--- config.mk ---
export PLATFORM = ihp-sg13g2
export DESIGN_NAME = throw_trigger_flat
export DESIGN_NICKNAME = d
export VERILOG_FILES = /design/src/rtl/throw_pkg.sv /design/src/rtl/throw_trigger_if.sv /design/src/rtl/btn_debounce.sv /design/src/rtl/throw_trigger.sv /design/src/flat_wrapper.sv
export SDC_FILE = /design/constraint.sdc
export NUM_CORES = 1
export LEC_CHECK = 0
export BUFFER_PORTS_ARGS = -buffer_cell sg13g2_buf_2
export CAP_MARGIN = 40
export CORE_ASPECT_RATIO = 1.2
export CORE_MARGIN = 20
export CORE_UTILIZATION = 30
export CTS_BUF_LIST = sg13g2_buf_2
export DETAILED_ROUTE_END_ITERATION = 10
export SKIP_LAST_GASP = 1
export SYNTH_ARGS = -nofsm -noshare
export SYNTH_HDL_FRONTEND = slang
export SYNTH_HIERARCHICAL = 1
export SYNTH_SLANG_ARGS = --single-unit
--- constraint.sdc ---
create_clock -name clk -period 3.5 [get_ports clk]
set_input_delay 0.525 -clock clk [delete_from_list [all_inputs] [get_ports clk]]
set_output_delay 0.525 -clock clk [all_outputs]
set_load 0.01 [all_outputs]
--- src/rtl/throw_pkg.sv ---
// Shared types for the throw path: FSM state encoding and power-meter width.
// throw_ctl imports this as well so both blocks agree on the width of power.
package throw_pkg;
    localparam int POWER_W = 7;

    typedef enum logic [1:0] {
        IDLE,
        CHARGE,
        FIRE,
        FLIGHT
    } throw_state_t;
endpackage

--- src/rtl/throw_trigger_if.sv ---
// Button-in / throw-out bundle between the input stage, throw_trigger and throw_ctl.
interface throw_trigger_if;
    import throw_pkg::*;

    logic               fire_btn;
    logic               enable;
    logic [POWER_W-1:0] power;
    logic [POWER_W-1:0] power_meter;
    logic               busy;

    modport master (
        input  fire_btn,
        output enable,
        output power,
        output power_meter,
        output busy
    );

    modport slave (
        output fire_btn,
        input  enable,
        input  power,
        input  power_meter,
        input  busy
    );
endinterface

--- src/rtl/btn_debounce.sv ---
// Two-flop synchronizer followed by a consecutive-sample debouncer.
// The debounced level resets to "pressed" so a button held through reset never looks like a fresh press.
module btn_debounce #(
    parameter int DEBOUNCE_CYCLES = 65_000
) (
    input  logic clk,
    input  logic rst,
    input  logic btn_raw,
    output logic btn_db
);
    localparam int CNT_W = (DEBOUNCE_CYCLES > 1) ? $clog2(DEBOUNCE_CYCLES) : 1;
    localparam logic [CNT_W-1:0] CNT_LOAD = CNT_W'(DEBOUNCE_CYCLES - 1);

    logic             sync1_q, sync1_d;
    logic             sync2_q, sync2_d;
    logic             db_q, db_d;
    logic [CNT_W-1:0] cnt_q, cnt_d;

    always_comb begin
        sync1_d = btn_raw;
        sync2_d = sync1_q;
        db_d    = db_q;
        cnt_d   = CNT_LOAD;
        // Down-counter runs only while the synced level disagrees; any agreeing sample reloads it.
        if (sync2_q != db_q) begin
            if (cnt_q == '0) begin
                db_d = ~db_q;
            end else begin
                cnt_d = cnt_q - 1'b1;
            end
        end
    end

    always_ff @(posedge clk or posedge rst) begin
        if (rst) begin
            sync1_q <= 1'b0;
            sync2_q <= 1'b0;
            db_q    <= 1'b1;
            cnt_q   <= CNT_LOAD;
        end else begin
            sync1_q <= sync1_d;
            sync2_q <= sync2_d;
            db_q    <= db_d;
            cnt_q   <= cnt_d;
        end
    end

    assign btn_db = db_q;
endmodule

--- src/rtl/throw_trigger.sv ---
// Charged-throw trigger: hold to ramp power, release to fire a one-cycle enable,
// then lock out new throws until the flight time has elapsed.
module throw_trigger
    import throw_pkg::*;
#(
    parameter int DEBOUNCE_CYCLES = 65_000,
    parameter int CHARGE_DIV      = 650_000,
    parameter int POWER_MAX       = 100,
    parameter int POWER_MIN       = 1,
    parameter int FLIGHT_CYCLES   = 6400
) (
    input  logic            clk,
    input  logic            rst,
    throw_trigger_if.master bus
);
    localparam int DIV_W = (CHARGE_DIV > 1) ? $clog2(CHARGE_DIV) : 1;
    localparam int FLT_W = (FLIGHT_CYCLES > 1) ? $clog2(FLIGHT_CYCLES) : 1;
    localparam logic [DIV_W-1:0]   DIV_LAST = DIV_W'(CHARGE_DIV - 1);
    localparam logic [FLT_W-1:0]   FLT_LAST = FLT_W'(FLIGHT_CYCLES - 1);
    localparam logic [POWER_W-1:0] P_MAX    = POWER_W'(POWER_MAX);
    localparam logic [POWER_W-1:0] P_MIN    = POWER_W'(POWER_MIN);

    logic btn_db;

    btn_debounce #(
        .DEBOUNCE_CYCLES(DEBOUNCE_CYCLES)
    ) u_debounce (
        .clk    (clk),
        .rst    (rst),
        .btn_raw(bus.fire_btn),
        .btn_db (btn_db)
    );

    throw_state_t       state_q, state_d;
    logic [DIV_W-1:0]   div_q, div_d;
    logic [FLT_W-1:0]   flight_q, flight_d;
    logic [POWER_W-1:0] meter_q, meter_d;
    logic [POWER_W-1:0] power_q, power_d;
    logic               enable_q, enable_d;
    logic               prev_q, prev_d;

    always_comb begin
        state_d  = state_q;
        div_d    = div_q;
        flight_d = flight_q;
        meter_d  = meter_q;
        power_d  = power_q;
        enable_d = 1'b0;
        prev_d   = btn_db;
        unique case (state_q)
            IDLE: begin
                if (btn_db && !prev_q) begin
                    state_d = CHARGE;
                    div_d   = '0;
                    meter_d = '0;
                end
            end
            CHARGE: begin
                if (!btn_db) begin
                    div_d   = '0;
                    meter_d = '0;
                    if (meter_q >= P_MIN) begin
                        state_d  = FIRE;
                        power_d  = meter_q;
                        enable_d = 1'b1;
                    end else begin
                        state_d = IDLE;
                    end
                end else if (div_q == DIV_LAST) begin
                    div_d   = '0;
                    meter_d = (meter_q >= P_MAX) ? P_MAX : meter_q + 1'b1;
                end else begin
                    div_d = div_q + 1'b1;
                end
            end
            FIRE: begin
                state_d  = FLIGHT;
                meter_d  = '0;
                flight_d = '0;
            end
            FLIGHT: begin
                if (flight_q == FLT_LAST) begin
                    state_d = IDLE;
                end else begin
                    flight_d = flight_q + 1'b1;
                end
            end
            default: state_d = IDLE;
        endcase
    end

    // prev resets high to match the debouncer's "pressed" reset level.
    always_ff @(posedge clk or posedge rst) begin
        if (rst) begin
            state_q  <= IDLE;
            div_q    <= '0;
            flight_q <= '0;
            meter_q  <= '0;
            power_q  <= '0;
            enable_q <= 1'b0;
            prev_q   <= 1'b1;
        end else begin
            state_q  <= state_d;
            div_q    <= div_d;
            flight_q <= flight_d;
            meter_q  <= meter_d;
            power_q  <= power_d;
            enable_q <= enable_d;
            prev_q   <= prev_d;
        end
    end

    assign bus.enable      = enable_q;
    assign bus.power       = power_q;
    assign bus.power_meter = meter_q;
    assign bus.busy        = (state_q != IDLE);
endmodule
--- src/flat_wrapper.sv ---
// flat-port wrapper written by rule: the top's interface ports become plain ports
module throw_trigger_flat import throw_pkg::*;
#(
    parameter int DEBOUNCE_CYCLES = 65_000,
    parameter int CHARGE_DIV      = 650_000,
    parameter int POWER_MAX       = 100,
    parameter int POWER_MIN       = 1,
    parameter int FLIGHT_CYCLES   = 6400
)
  (clk, rst, bus_fire_btn, bus_enable, bus_power, bus_power_meter, bus_busy);
  throw_trigger_if bus_i ();
  input  logic clk;
  input  logic rst;
  input wire logic [$bits(bus_i.fire_btn)-1:0] bus_fire_btn;
  output wire logic [$bits(bus_i.enable)-1:0] bus_enable;
  output wire logic [$bits(bus_i.power)-1:0] bus_power;
  output wire logic [$bits(bus_i.power_meter)-1:0] bus_power_meter;
  output wire logic [$bits(bus_i.busy)-1:0] bus_busy;
  assign bus_i.fire_btn = bus_fire_btn;
  assign bus_enable = bus_i.enable;
  assign bus_power = bus_i.power;
  assign bus_power_meter = bus_i.power_meter;
  assign bus_busy = bus_i.busy;
  throw_trigger #(.DEBOUNCE_CYCLES(DEBOUNCE_CYCLES), .CHARGE_DIV(CHARGE_DIV), .POWER_MAX(POWER_MAX), .POWER_MIN(POWER_MIN), .FLIGHT_CYCLES(FLIGHT_CYCLES)) u_core (.clk(clk), .rst(rst), .bus(bus_i));
endmodule
-- Word level (Yosys, flattened, before mapping)
Cells that the tools add are included.
- word-level logic and storage cells: 64
- flip-flop bits (word level): 70
- output and inout bits: 16
- bits of input ports: 3
- reductions and logical operators: 14
- equality and inequality tests: 11
- bitwise operators: 1
- multiplexer cells: 21
- $add $sub $neg: 4
- $lt $le $gt $ge: 2
- operators with widths (cell ; number):
    two-way mux 20 bit ; 3
    case mux 20 bit (2 select lines) ; 1
    two-way mux 16 bit ; 2
    two-way mux 7 bit ; 4
    case mux 13 bit (2 select lines) ; 1
    case mux 7 bit (3 select lines) ; 1
    adder 20 x 1 -> 20 bit, second input constant ; 1
    == test 20 bit, second input constant ; 1
    logical NOT 16 bit ; 1
    subtractor 16 x 1 -> 16 bit, second input constant ; 1
    adder 13 x 1 -> 13 bit, second input constant ; 1
    == test 13 bit, second input constant ; 1
    two-way mux 13 bit ; 1
    AND reduction 3 bit ; 3
    two-way mux 2 bit ; 4
    case mux 2 bit (4 select lines) ; 1
    adder 7 x 1 -> 7 bit, second input constant ; 1
    greater-or-equal comparator 7 x 1 -> 1 bit, second input constant ; 1
    greater-or-equal comparator 7 bit, second input constant ; 1
    AND reduction 2 bit ; 3
    nonzero test 2 bit ; 3
    == test 2 bit, second input constant ; 2
    != test 2 x 1 -> 1 bit, second input constant ; 2
    != test 2 bit, second input constant ; 2
    9 further kinds ; 11

-- Longest topological paths before layout
Gate-level depths: netlist (run 1).
- depth in word-level cells: 5
- gate-level depth with buffers: 7
- depth with buffers taken out: 6

-- Cells and area by module
The synthesis (run 1) kept the hierarchy.
- modules (own cells, without submodules) (module ; cells an instance ; instances ; area each (µm²)):
    throw_trigger ; 308 ; 1 ; 4949.6
    btn_debounce ; 91 ; 1 ; 1674.7

-- Worst setup path before layout (run 1)
Ideal clock, no wire load.
- kind: register -> register
- from: register u_core.div_q[2]
- to: register u_core.div_q[19]
- cell stages (with the launch flop): 6
- buffers on the path: 0
- required time: 3.381 ns
- clock period less this slack: 1.332 ns
- setup time: 0.119 ns
- setup slack: 2.168 ns
- arrival: 1.214 ns
- cell sequence: dfrbpq_1 > nand4_1 > nor4_2 > nand4_1 > a21o_1 > a21o_1
- word-level cells in the longest chain between the ends: 4
- elaborated cells on any way between the ends: 5
- RTL lines (what ; RTL line ; text):
    start, declared ; throw_trigger.sv:35 ; logic [DIV_W-1:0] div_q, div_d;
    start signal, assigned ; throw_trigger.sv:104 ; div_q <= div_d;
    adder 20 x 1 -> 20 bit / == test 20 bit (equally long branches) ; throw_trigger.sv:73, throw_trigger.sv:69 ;
    two-way mux 20 bit (*) ; throw_trigger.sv:69 ; end else if (div_q == DIV_LAST) begin
    two-way mux 20 bit (*) ; throw_trigger.sv:59 ; if (!btn_db) begin
    case mux 20 bit (2 select lines) (*) ; throw_trigger.sv:50 ; unique case (state_q)
Mark *: on every way between the ends. The rest lies on a longest branch, timed or not.
A chain may end at the register's enable or synchronous reset.

-- Worst setup path in the final report (run 1)
- from: register u_core.div_q[1]
- to: register u_core.div_q[16]
Same word-level chain as after synthesis.

==> results of run 1 <==
[flip-flops by register name, indices dropped and copies added (netlist names)]
register,count
u_core/div_q,20
u_core/u_debounce/cnt_q,16
u_core/flight_q,13
u_core/bus.power,7
u_core/bus.power_meter,7
u_core/state_q,2
u_core/bus.enable,1
u_core/prev_q,1
u_core/u_debounce/btn_db,1
u_core/u_debounce/sync1_q,1
u_core/u_debounce/sync2_q,1
[worst max-delay path, stage by stage (launching register included)]
cell and delay [ns]:
dfrbpq_1 0.25, nand4_1 0.31, nor4_2 0.29, buf_1 0.19
nand4_1 0.15, xor2_1 0.13, o21ai_1 0.11
[cells by family (layout without fill, tap and decap cells)]
family,after synthesis,in the layout,share of synthesized area [%]
multiplexers,16,16,4.382
XOR/XNOR,12,12,2.629
AND/OR/NAND/NOR,173,173,24.19
buffers and inverters,38,92,3.670
AO/OA/AOI/OAI,90,90,13.37
flip-flops,70,70,51.77
[routing by layer]
| metal | global-route usage (%) | vias up |
|---|---|---|
| Metal2 | 11.39 | 1408 |
| Metal5 | 0 | - |
| Metal3 | 6.591 | 48 |
| Metal4 | 0 | 0 |
| Metal1 | - | 1561 |
[layout make-up]
class / count / share of cell area (%)
Sequential cell: 70 / 48.61
Multi-Input combinational cell: 291 / 41.85
Inverter: 22 / 1.698
Clock buffer: 17 / 2.186
Clock inverter: 10 / 0.7716
Timing Repair Buffer: 43 / 4.887
[stage by stage]
stage / utilization [%] / cells / hold slack [ns] / instance area [sq um]
3_3_place_gp: 31.86 / 426 / 0.1867 / 6846
2_1_floorplan: - / 399 / 0.1836 / 6624
3_5_place_dp: 31.86 / 426 / 0.1856 / 6846
5_1_grt: 32.83 / 453 / 0.2032 / 7054
4_1_cts: 32.83 / 453 / 0.2018 / 7054
6_report: 32.83 / 453 / 0.2039 / 7054
[synth_stat cells, drive strengths merged]
library cell	number
or3	3
and4	8
a221oi	1
a22oi	1
nand4	12
xnor2	6
a21oi	26
nor2b	10
a21o	17
nand2	28
nand2b	4
nor2	31
xor2	6
nand3	35
and3	5
nand3b	2
mux2	16
inv	22
nor4	8
dfrbpq	70
or2	1
and2	14
buf	16
o21ai	45
nor3	12
[path summary, 6_finish.rpt]
| kind | cells after the start | endpoint | start | slack, ns |
|---|---|---|---|---|
| worst max-delay path | 6 | u_core/div_q[16] | u_core/div_q[1] | 1.93 |
| worst min-delay path | 0 | u_core/u_debounce/sync2_q | u_core/u_debounce/sync1_q | 0.20 |
| worst max register to register | 6 | u_core/div_q[16] | u_core/div_q[1] | 1.93 |
| worst min register to register | 0 | u_core/u_debounce/sync2_q | u_core/u_debounce/sync1_q | 0.20 |
| max in group asynchronous | 4 | u_core/flight_q[11] | rst | 2.42 |
| min in group asynchronous | 2 | u_core/u_debounce/cnt_q[3] | rst | 0.49 |
[where the power goes]
group	switching [mW]	internal, mW
clock network	0.182	0.103
registers	0.00210	1.08
logic	0.0148	0.00486
total	0.199	1.18
==> flow_summary.json, run 1 <==
{
  "setup.worst_path.end_class": "flip-flop",
  "routed_wire_length_per_instance_um": 24.49,
  "synth_largest_area_cell": "dfrbpq_1",
  "detail_route.vias_per_cell": 6.660,
  "post_detailed_placement_half_perimeter_wirelength_um": 8062,
  "worst-path-max-fanout": 6,
  "min_period_over_period_pct": 44.81,
  "grt_start_max_net_pins": 17,
  "pre_cts_slack_ns": 1.992,
  "cts_resized": 0,
  "ios": 19,
  "worstPathRequired_ns": 3.69,
  "max_freq_mhz": 637.6,
  "wl_metal3_um": 4765,
  "dr_wl_metal4_um": 165,
  "h-tree-depth": 4,
  "area_of_combinational_cells_with_multiple_inputs_sq_um": 2952,
  "initial_utilization_pct": 30.83,
  "initial_antenna_violation_count": 0,
  "ant_nets": 0,
  "io_buffer_count": 18,
  "total_power_mw": 1.384,
  "cts.sinks": 70,
  "hold_path_class": "reg2reg",
  "synth.ff_latch_count": 70,
  "final_net_count": 448,
  "routabilityCongestion": 0.4976,
  "design.core.area_sq_um": 21490,
  "setup_viol": 0,
  "syn_avg_cell_area_sq_um": 16.60,
  "final.setup.worst_slack_ns": 1.932,
  "dr_total_vias": 3017,
  "grt_first_pass_wirelength_um": 18090,
  "area_delta_synth_final_pct": 6.491,
  "wl_um": 11090,
  "violations": "max-fanout violations",
  "slew_viol_final": 0,
  "maxCapViolations": 0,
  "post_cts_hold_buffer_count": 0,
  "synthCells": 399,
  "worst_ep_arrival_time_ns": 1.75,
  "finalWorstPathRequiredPeriod_ns": 1.568,
  "netlist_area_sq_um": 6624,
  "totalNegativeSetupSlack_ns": 0,
  "die_area_sq_um": 35620,
  "mostFrequentLayoutCell": "dfrbpq_1",
  "antenna_diodes": 0,
  "tap-cell-count": 0,
  "count_of_unique_library_cells_instantiated_by_yosys": 28,
  "layout-drive-gt1-share_pct": 8.389,
  "leakage_nw": 920.5,
  "clock_latency_ns": 0.33,
  "finalHoldViolCount": 0,
  "layout_common_cells": "70 x dfrbpq_1, 45 x o21ai_1, 35 x buf_2, 35 x nand3_1, 32 x inv_1",
  "cts_inserted_buffers": 17,
  "gr-usage-all-layers_pct": 4.360,
  "synthTopCellsByArea": "dfrbpq_1 52%, o21ai_1 6.2%, nand3_1 4.8%, mux2_1 4.4%, a21oi_1 3.6%",
  "grt_overflow_total": 0,
  "fanout_violations": 1,
  "drt_pre_antenna_iters": 4,
  "run_status": "finished with violations",
  "rows": 42,
  "initial_drc_count": 125,
  "chipHeight_um": 202.8,
  "worstSetupPathType": "reg2reg",
  "synth.yosys.warnings": 5,
  "timing.critical_path.from_type": "flip-flop",
  "synth_fp_nets": 402,
  "grt_setup_unrepaired": "false",
  "tritoncts": "done",
  "tightestPinTransition_ns": 0.5064,
  "seq_area_frac_synth_pct": 51.77,
  "layout.filler_cells": 1427,
  "cts.root.buffer_cell": "buf_2",
  "postCtsSetupRepairBufs": 0,
  "synth_top_area_share_pct": 51.77,
  "cellPowerDensity_nw_per_um2": 196.1,
  "detail_route.wirelength.metal2_um": 6163,
  "clock_tree.buffer_depth": 2,
  "die_w_um": 175.7,
  "top_layer": "Metal4",
  "register_area_sq_um": 3429,
  "fin_skew_ns": 0.01225,
  "first_global_vias": 2945,
  "worst_setup_hold_path_clk_slew_ns": 0.07,
  "peakVddDrop_uv": 2677,
  "slew_headroom_pct": 79.80,
  "drc": 0
}
Power figures use the tool's default switching activity.
==> run 2, diff against run 1 <==
Clock period 3.5 ns to 1.5 ns, I/O delays scaled along.
==> run 2 against run 1 <==
- the run still ends with max-fanout violations unresolved
- core utilization up 0.77 points
- final cell count up 4.2%
- count of clock-buffer cells in the layout unchanged
- sequential power up 130%
- combinational power rose to 2.6 times the previous value
- register-to-register slack worse by 1.8 ns
- via count up 1.6%
- hold slack better by 0.0031 ns
- flip-flop and latch count unchanged
- critical path depth down 1
- setup slack worse by 1.8 ns
- global-route usage about the same
- largest power group unchanged
==> flow_summary.json, run 2 (synthesis results as in run 1) <==
{
  "postLayoutCellArea_sq_um": 7220,
  "final_net_count": 467,
  "ios": 19,
  "leakage_nw": 914.4,
  "timing.hold.ws_ns": 0.2070,
  "design.core.area_sq_um": 21490,
  "regMostFlops": "u_core/div_q",
  "tap-cell-count": 0,
  "worst_setup_hold_path_clk_slew_ns": 0.07,
  "routabilityCongestion": 0.5005,
  "clock_latency_ns": 0.32,
  "h-tree-depth": 4,
  "grt_overflow_total": 0,
  "r2r-start": "u_core/div_q[2]",
  "violations": "max-fanout violations",
  "setup.worst_path.end": "u_core/div_q[19]",
  "max_freq_mhz": 758.1,
  "fin_cells": 472,
  "first_global_vias": 3059,
  "timing.critical_path.from_type": "flip-flop",
  "grt_first_pass_wirelength_um": 18480,
  "finalWorstPathRequiredPeriod_ns": 1.319,
  "wl_um": 11160,
  "dp_cells": 444,
  "die_area_sq_um": 35620,
  "fanout_violations": 1,
  "ant_nets": 0,
  "maxCapViolations": 0,
  "grt_start_max_net_pins": 17,
  "slew_viol_final": 0,
  "area_delta_synth_final_pct": 8.984,
  "detail_route.vias_per_cell": 6.492,
  "grt_setup_unrepaired": "false",
  "routed_wire_length_per_instance_um": 23.65,
  "clock_tree.buffer_depth": 2,
  "chipHeight_um": 202.8,
  "worstPathRequired_ns": 1.71,
  "cts.root.buffer_cell": "buf_2",
  "slew_headroom_pct": 83.91,
  "initial_utilization_pct": 30.83,
  "largest_registers": "u_core/div_q x20, u_core/u_debounce/cnt_q x16, u_core/flight_q x13",
  "total_power_mw": 3.230,
  "tritoncts": "done",
  "setup_viol": 0,
  "layout.filler_cells": 1417,
  "run_status": "finished with violations",
  "worst_ep_arrival_time_ns": 1.53,
  "final_core_utilization_pct": 33.60,
  "layout-drive-gt1-share_pct": 8.475,
  "antenna_diodes": 0,
  "hold_path_class": "reg2reg",
  "worst-path-max-fanout": 5,
  "r2r_cells": 5,
  "initial_antenna_violation_count": 0,
  "mostFrequentLayoutCell": "dfrbpq_1",
  "largest_reg_flops": 20,
  "cellPowerDensity_nw_per_um2": 447.4,
  "die_w_um": 175.7,
  "io_buffer_count": 18,
  "peakVddDrop_uv": 7539,
  "r2r-end": "u_core/div_q[19]",
  "cts_inserted_buffers": 17,
  "dr_total_vias": 3064,
  "setup.worst_path.end_class": "flip-flop",
  "placedInstanceArea_sq_um": 6995,
  "gr-usage-all-layers_pct": 4.390,
  "cts.sinks": 70,
  "fin_skew_ns": 0.01199,
  "drc": 0,
  "critical_path.startpoint": "u_core/div_q[2]",
  "totalNegativeSetupSlack_ns": 0,
  "postCtsSetupRepairBufs": 0,
  "final.setup.worst_slack_ns": 0.1809,
  "r2r_slack_ns": 0.18,
  "worstSetupPathType": "reg2reg",
  "pre_cts_slack_ns": 0.2033,
  "finalHoldViolCount": 0,
  "rows": 42,
  "initial_drc_count": 201,
  "min_period_over_period_pct": 87.94,
  "layout_common_cells": "70 x dfrbpq_1, 45 x o21ai_1, 41 x buf_1",
  "tightestPinTransition_ns": 0.4034,
  "post_detailed_placement_half_perimeter_wirelength_um": 8357,
  "drt_pre_antenna_iters": 4
}
[run 2: cell types whose count changed in the layout (fill, tap and decap cells not counted)]
cell / previous run / this run
buf_1: 25 / 41
dlygate4sd3_1: 0 / 1
buf_8: 0 / 1
buf_2: 35 / 36
[run 2: worst min path at each step]
stage	slack (ns)	start	cells after the start	end
4_1_cts	0.21	u_core/u_debounce/sync1_q	0	u_core/u_debounce/sync2_q
3_3_place_gp	0.19	u_core/u_debounce/sync1_q	0	u_core/u_debounce/sync2_q
2_1_floorplan	0.18	u_core/u_debounce/sync1_q	0	u_core/u_debounce/sync2_q
3_5_place_dp	0.18	u_core/u_debounce/sync1_q	0	u_core/u_debounce/sync2_q
5_1_grt	0.22	u_core/u_debounce/sync1_q	0	u_core/u_debounce/sync2_q
6_report	0.21	u_core/u_debounce/sync1_q	0	u_core/u_debounce/sync2_q
[run 2: timing repair]
item                      in CTS  in global routing
gates resized for setup        0                  0
hold endpoints to repair       1                  0
hold buffers                   1                  0
[run 2: final cells by class]
cell class / count / area (sq um) / share of cell area, %
clock buffers: 17 / 154.2 / 2.136
clock inverters: 10 / 54.43 / 0.7540
inverters: 22 / 119.8 / 1.659
multi-input cells: 291 / 2952 / 40.89
flip-flops and latches: 70 / 3429 / 47.50
repair buffers: 62 / 509.8 / 7.062
[run 2: layer usage]
metal / wire (um) / track usage [%] / vias up
Metal1: - / - / 1598
Metal2: 5838 / 11.19 / 1377
Metal3: 4930 / 6.844 / 87
Metal4: 371 / 0.01257 / 2
Metal5: 23 / 0 / -
[run 2: critical path: stages, from the launching register on]
cell and delay [ns]:
dfrbpq_1 0.25, nand4_1 0.19, nor4_2 0.30, nand4_1 0.21
a21o_1 0.15, a21o_1 0.11
[run 2: power by group]
group / total [mW] / switching [mW] / internal, mW
clock network: 0.662 / 0.421 / 0.240
logic: 0.0518 / 0.0357 / 0.0161
registers: 2.52 / 0.00519 / 2.51
==> run 3, diff against run 2 <==
Settings changed: ABC_CLOCK_PERIOD_IN_PS set to 1500, BUFFER_PORTS_ARGS -buffer_cell sg13g2_buf_2 to unset, DONT_BUFFER_PORTS set to 1, HOLD_SLACK_MARGIN set to 0.02.
==> run 3 against run 2 <==
- global-route usage down 0.077 points
- setup slack lost 0.028 ns
- largest cell class unchanged
- the flow still finishes with violations (max-fanout violations)
- flip-flop and latch count unchanged
- count of clock-buffer cells in the layout unchanged
- wire length is 3.1% lower
- clock skew is 0.0041 ns lower
- sequential power about the same
- via count shrank 3.5%
- critical endpoint unchanged
- final cell count down 4.9%
- first-iteration DRC count is 9.0% lower
- register-to-register slack got worse by 0.03 ns
- core utilization fell by 0.98 points
==> flow_summary.json, run 3 (synthesis results as in run 1) <==
{
  "worst_ep_arrival_time_ns": 1.57,
  "max_freq_mhz": 742.5,
  "worst_setup_hold_path_clk_slew_ns": 0.06,
  "grt_overflow_total": 0,
  "leakage_nw": 926.6,
  "largest_registers": "u_core/div_q x20, u_core/u_debounce/cnt_q x16, u_core/flight_q x13",
  "fin_skew_ns": 0.007902,
  "grt-busiest-layer": "Metal2",
  "grt_setup_unrepaired": "false",
  "setup.worst_path.end_class": "flip-flop",
  "tightestPinTransition_ns": 0.4514,
  "ant_nets": 0,
  "crit_path_cell_trace": "nand4_1 -> nor4_2 -> nand4_1 -> a21o_1 -> a21o_1",
  "chipHeight_um": 202.8,
  "maxCapViolations": 0,
  "critical_path.startpoint": "u_core/div_q[0]",
  "slowest_stage": "nor4_2",
  "groute.layer.metal2.usage_pct": 11.15,
  "rows": 42,
  "cellPowerDensity_nw_per_um2": 461.1,
  "cts.root.buffer_cell": "buf_2",
  "initial_antenna_violation_count": 0,
  "clock_latency_ns": 0.33,
  "worst-path-max-fanout": 7,
  "min_period_over_period_pct": 89.78,
  "mostFrequentLayoutCell": "dfrbpq_1",
  "routed_wire_length_per_instance_um": 24.09,
  "detail_route.vias_per_cell": 6.584,
  "finalWorstPathRequiredPeriod_ns": 1.347,
  "final_net_count": 444,
  "grt_start_max_net_pins": 17,
  "io_buffer_count": 0,
  "timing.critical_path.from_type": "flip-flop",
  "clock_tree.buffer_depth": 2,
  "postCtsSetupRepairBufs": 0,
  "dr_total_vias": 2956,
  "initial_drc_count": 183,
  "totalNegativeSetupSlack_ns": 0,
  "run_status": "finished with violations",
  "violations": "max-fanout violations",
  "regMostFlops": "u_core/div_q",
  "worst_path_max_stage_delay_ns": 0.32,
  "gr-usage-all-layers_pct": 4.313,
  "worstPathBufferInverterCount": 0,
  "post_detailed_placement_half_perimeter_wirelength_um": 7926,
  "hold_path_class": "in2async",
  "worstSetupPathType": "reg2reg",
  "initial_utilization_pct": 30.83,
  "setup_viol": 0,
  "grt_first_pass_wirelength_um": 17980,
  "ios": 19,
  "total_power_mw": 3.232,
  "peakVddDrop_uv": 3617,
  "drt_pre_antenna_iters": 4,
  "tritoncts": "done",
  "die_w_um": 175.7,
  "area_delta_synth_final_pct": 5.807,
  "slew_viol_final": 0,
  "layout-drive-gt1-share_pct": 5.345,
  "use_metal3_pct": 6.610,
  "globalRoutemetal4Util_pct": 0,
  "fanout_violations": 1,
  "final_core_utilization_pct": 32.62,
  "slew_headroom_pct": 82.00,
  "cp_top_family": "simple AND/OR/NAND/NOR gates",
  "die_area_sq_um": 35620,
  "design.core.area_sq_um": 21490,
  "worstPathRequired_ns": 1.72,
  "wl_um": 10820,
  "tap-cell-count": 0,
  "cts.sinks": 70,
  "routabilityCongestion": 0.5072,
  "first_global_vias": 3004,
  "drc": 0,
  "layout_common_cells": "70 x dfrbpq_1, 45 x o21ai_1, 35 x nand3_1",
  "r2r-start": "u_core/div_q[0]",
  "h-tree-depth": 4,
  "layout.filler_cells": 1401,
  "cts_inserted_buffers": 17,
  "largest_reg_flops": 20,
  "antenna_diodes": 0,
  "finalHoldViolCount": 0
}
## run 3: metrics by stage
stage               hold slack, ns  instance area (sq um)  worst slack (ns)  cells
floorplan                   0.1836                   6624            0.1675    399
global placement            0.1854                   6784            0.2197    421
detailed placement          0.1887                   6784            0.1819    421
CTS                        0.08996                   7009            0.1710    449
global route               0.06987                   7009           0.03826    449
finish                      0.1173                   7009            0.1533    449
## run 3: worst register-to-register path, stage delays in order (launching register included)
cell	delay [ns]
dfrbpq_1	0.26
nand4_1	0.19
nor4_2	0.32
nand4_1	0.21
a21o_1	0.15
a21o_1	0.11
## run 3: what timing repair did
item	in CTS	in global routing
gates resized for setup	0	0
endpoints found under the hold margin	1	0
hold buffers	1	0
## run 3: layout make-up
cell class	count	area [sq um]	area share, %
multi-input combinational	291	2952	42.12
inverter	22	119.8	1.709
timing repair buffer	39	299.4	4.271
clock buffer	17	154.2	2.200
sequential	70	3429	48.93
clock inverter	10	54.43	0.7766
## run 3: metal layers
metal / vias up / routed length (um)
Metal1: 1553 / -
Metal2: 1342 / 5822
Metal3: 61 / 4766
Metal4: 0 / 227
Metal5: - / 0
## run 3: path summary, 6_finish.rpt
| kind | cells past startpoint | slack [ns] | end |
|---|---|---|---|
| min in group clk | 0 | 0.20 | u_core/u_debounce/sync2_q |
| max | 5 | 0.15 | u_core/div_q[19] |
| max reg2reg | 5 | 0.15 | u_core/div_q[19] |
| max in group asynchronous | 3 | 0.92 | u_core/div_q[15] |
| min | 1 | 0.12 | u_core/bus.power[1] |
| min reg2reg | 0 | 0.20 | u_core/u_debounce/sync2_q |
## run 3: power breakdown
part,internal [mW],switching [mW],total (mW)
Combinational,0.0123,0.0345,0.0468
Sequential,2.51,0.00463,2.52
Clock,0.240,0.428,0.669
Total,2.76,0.467,3.23
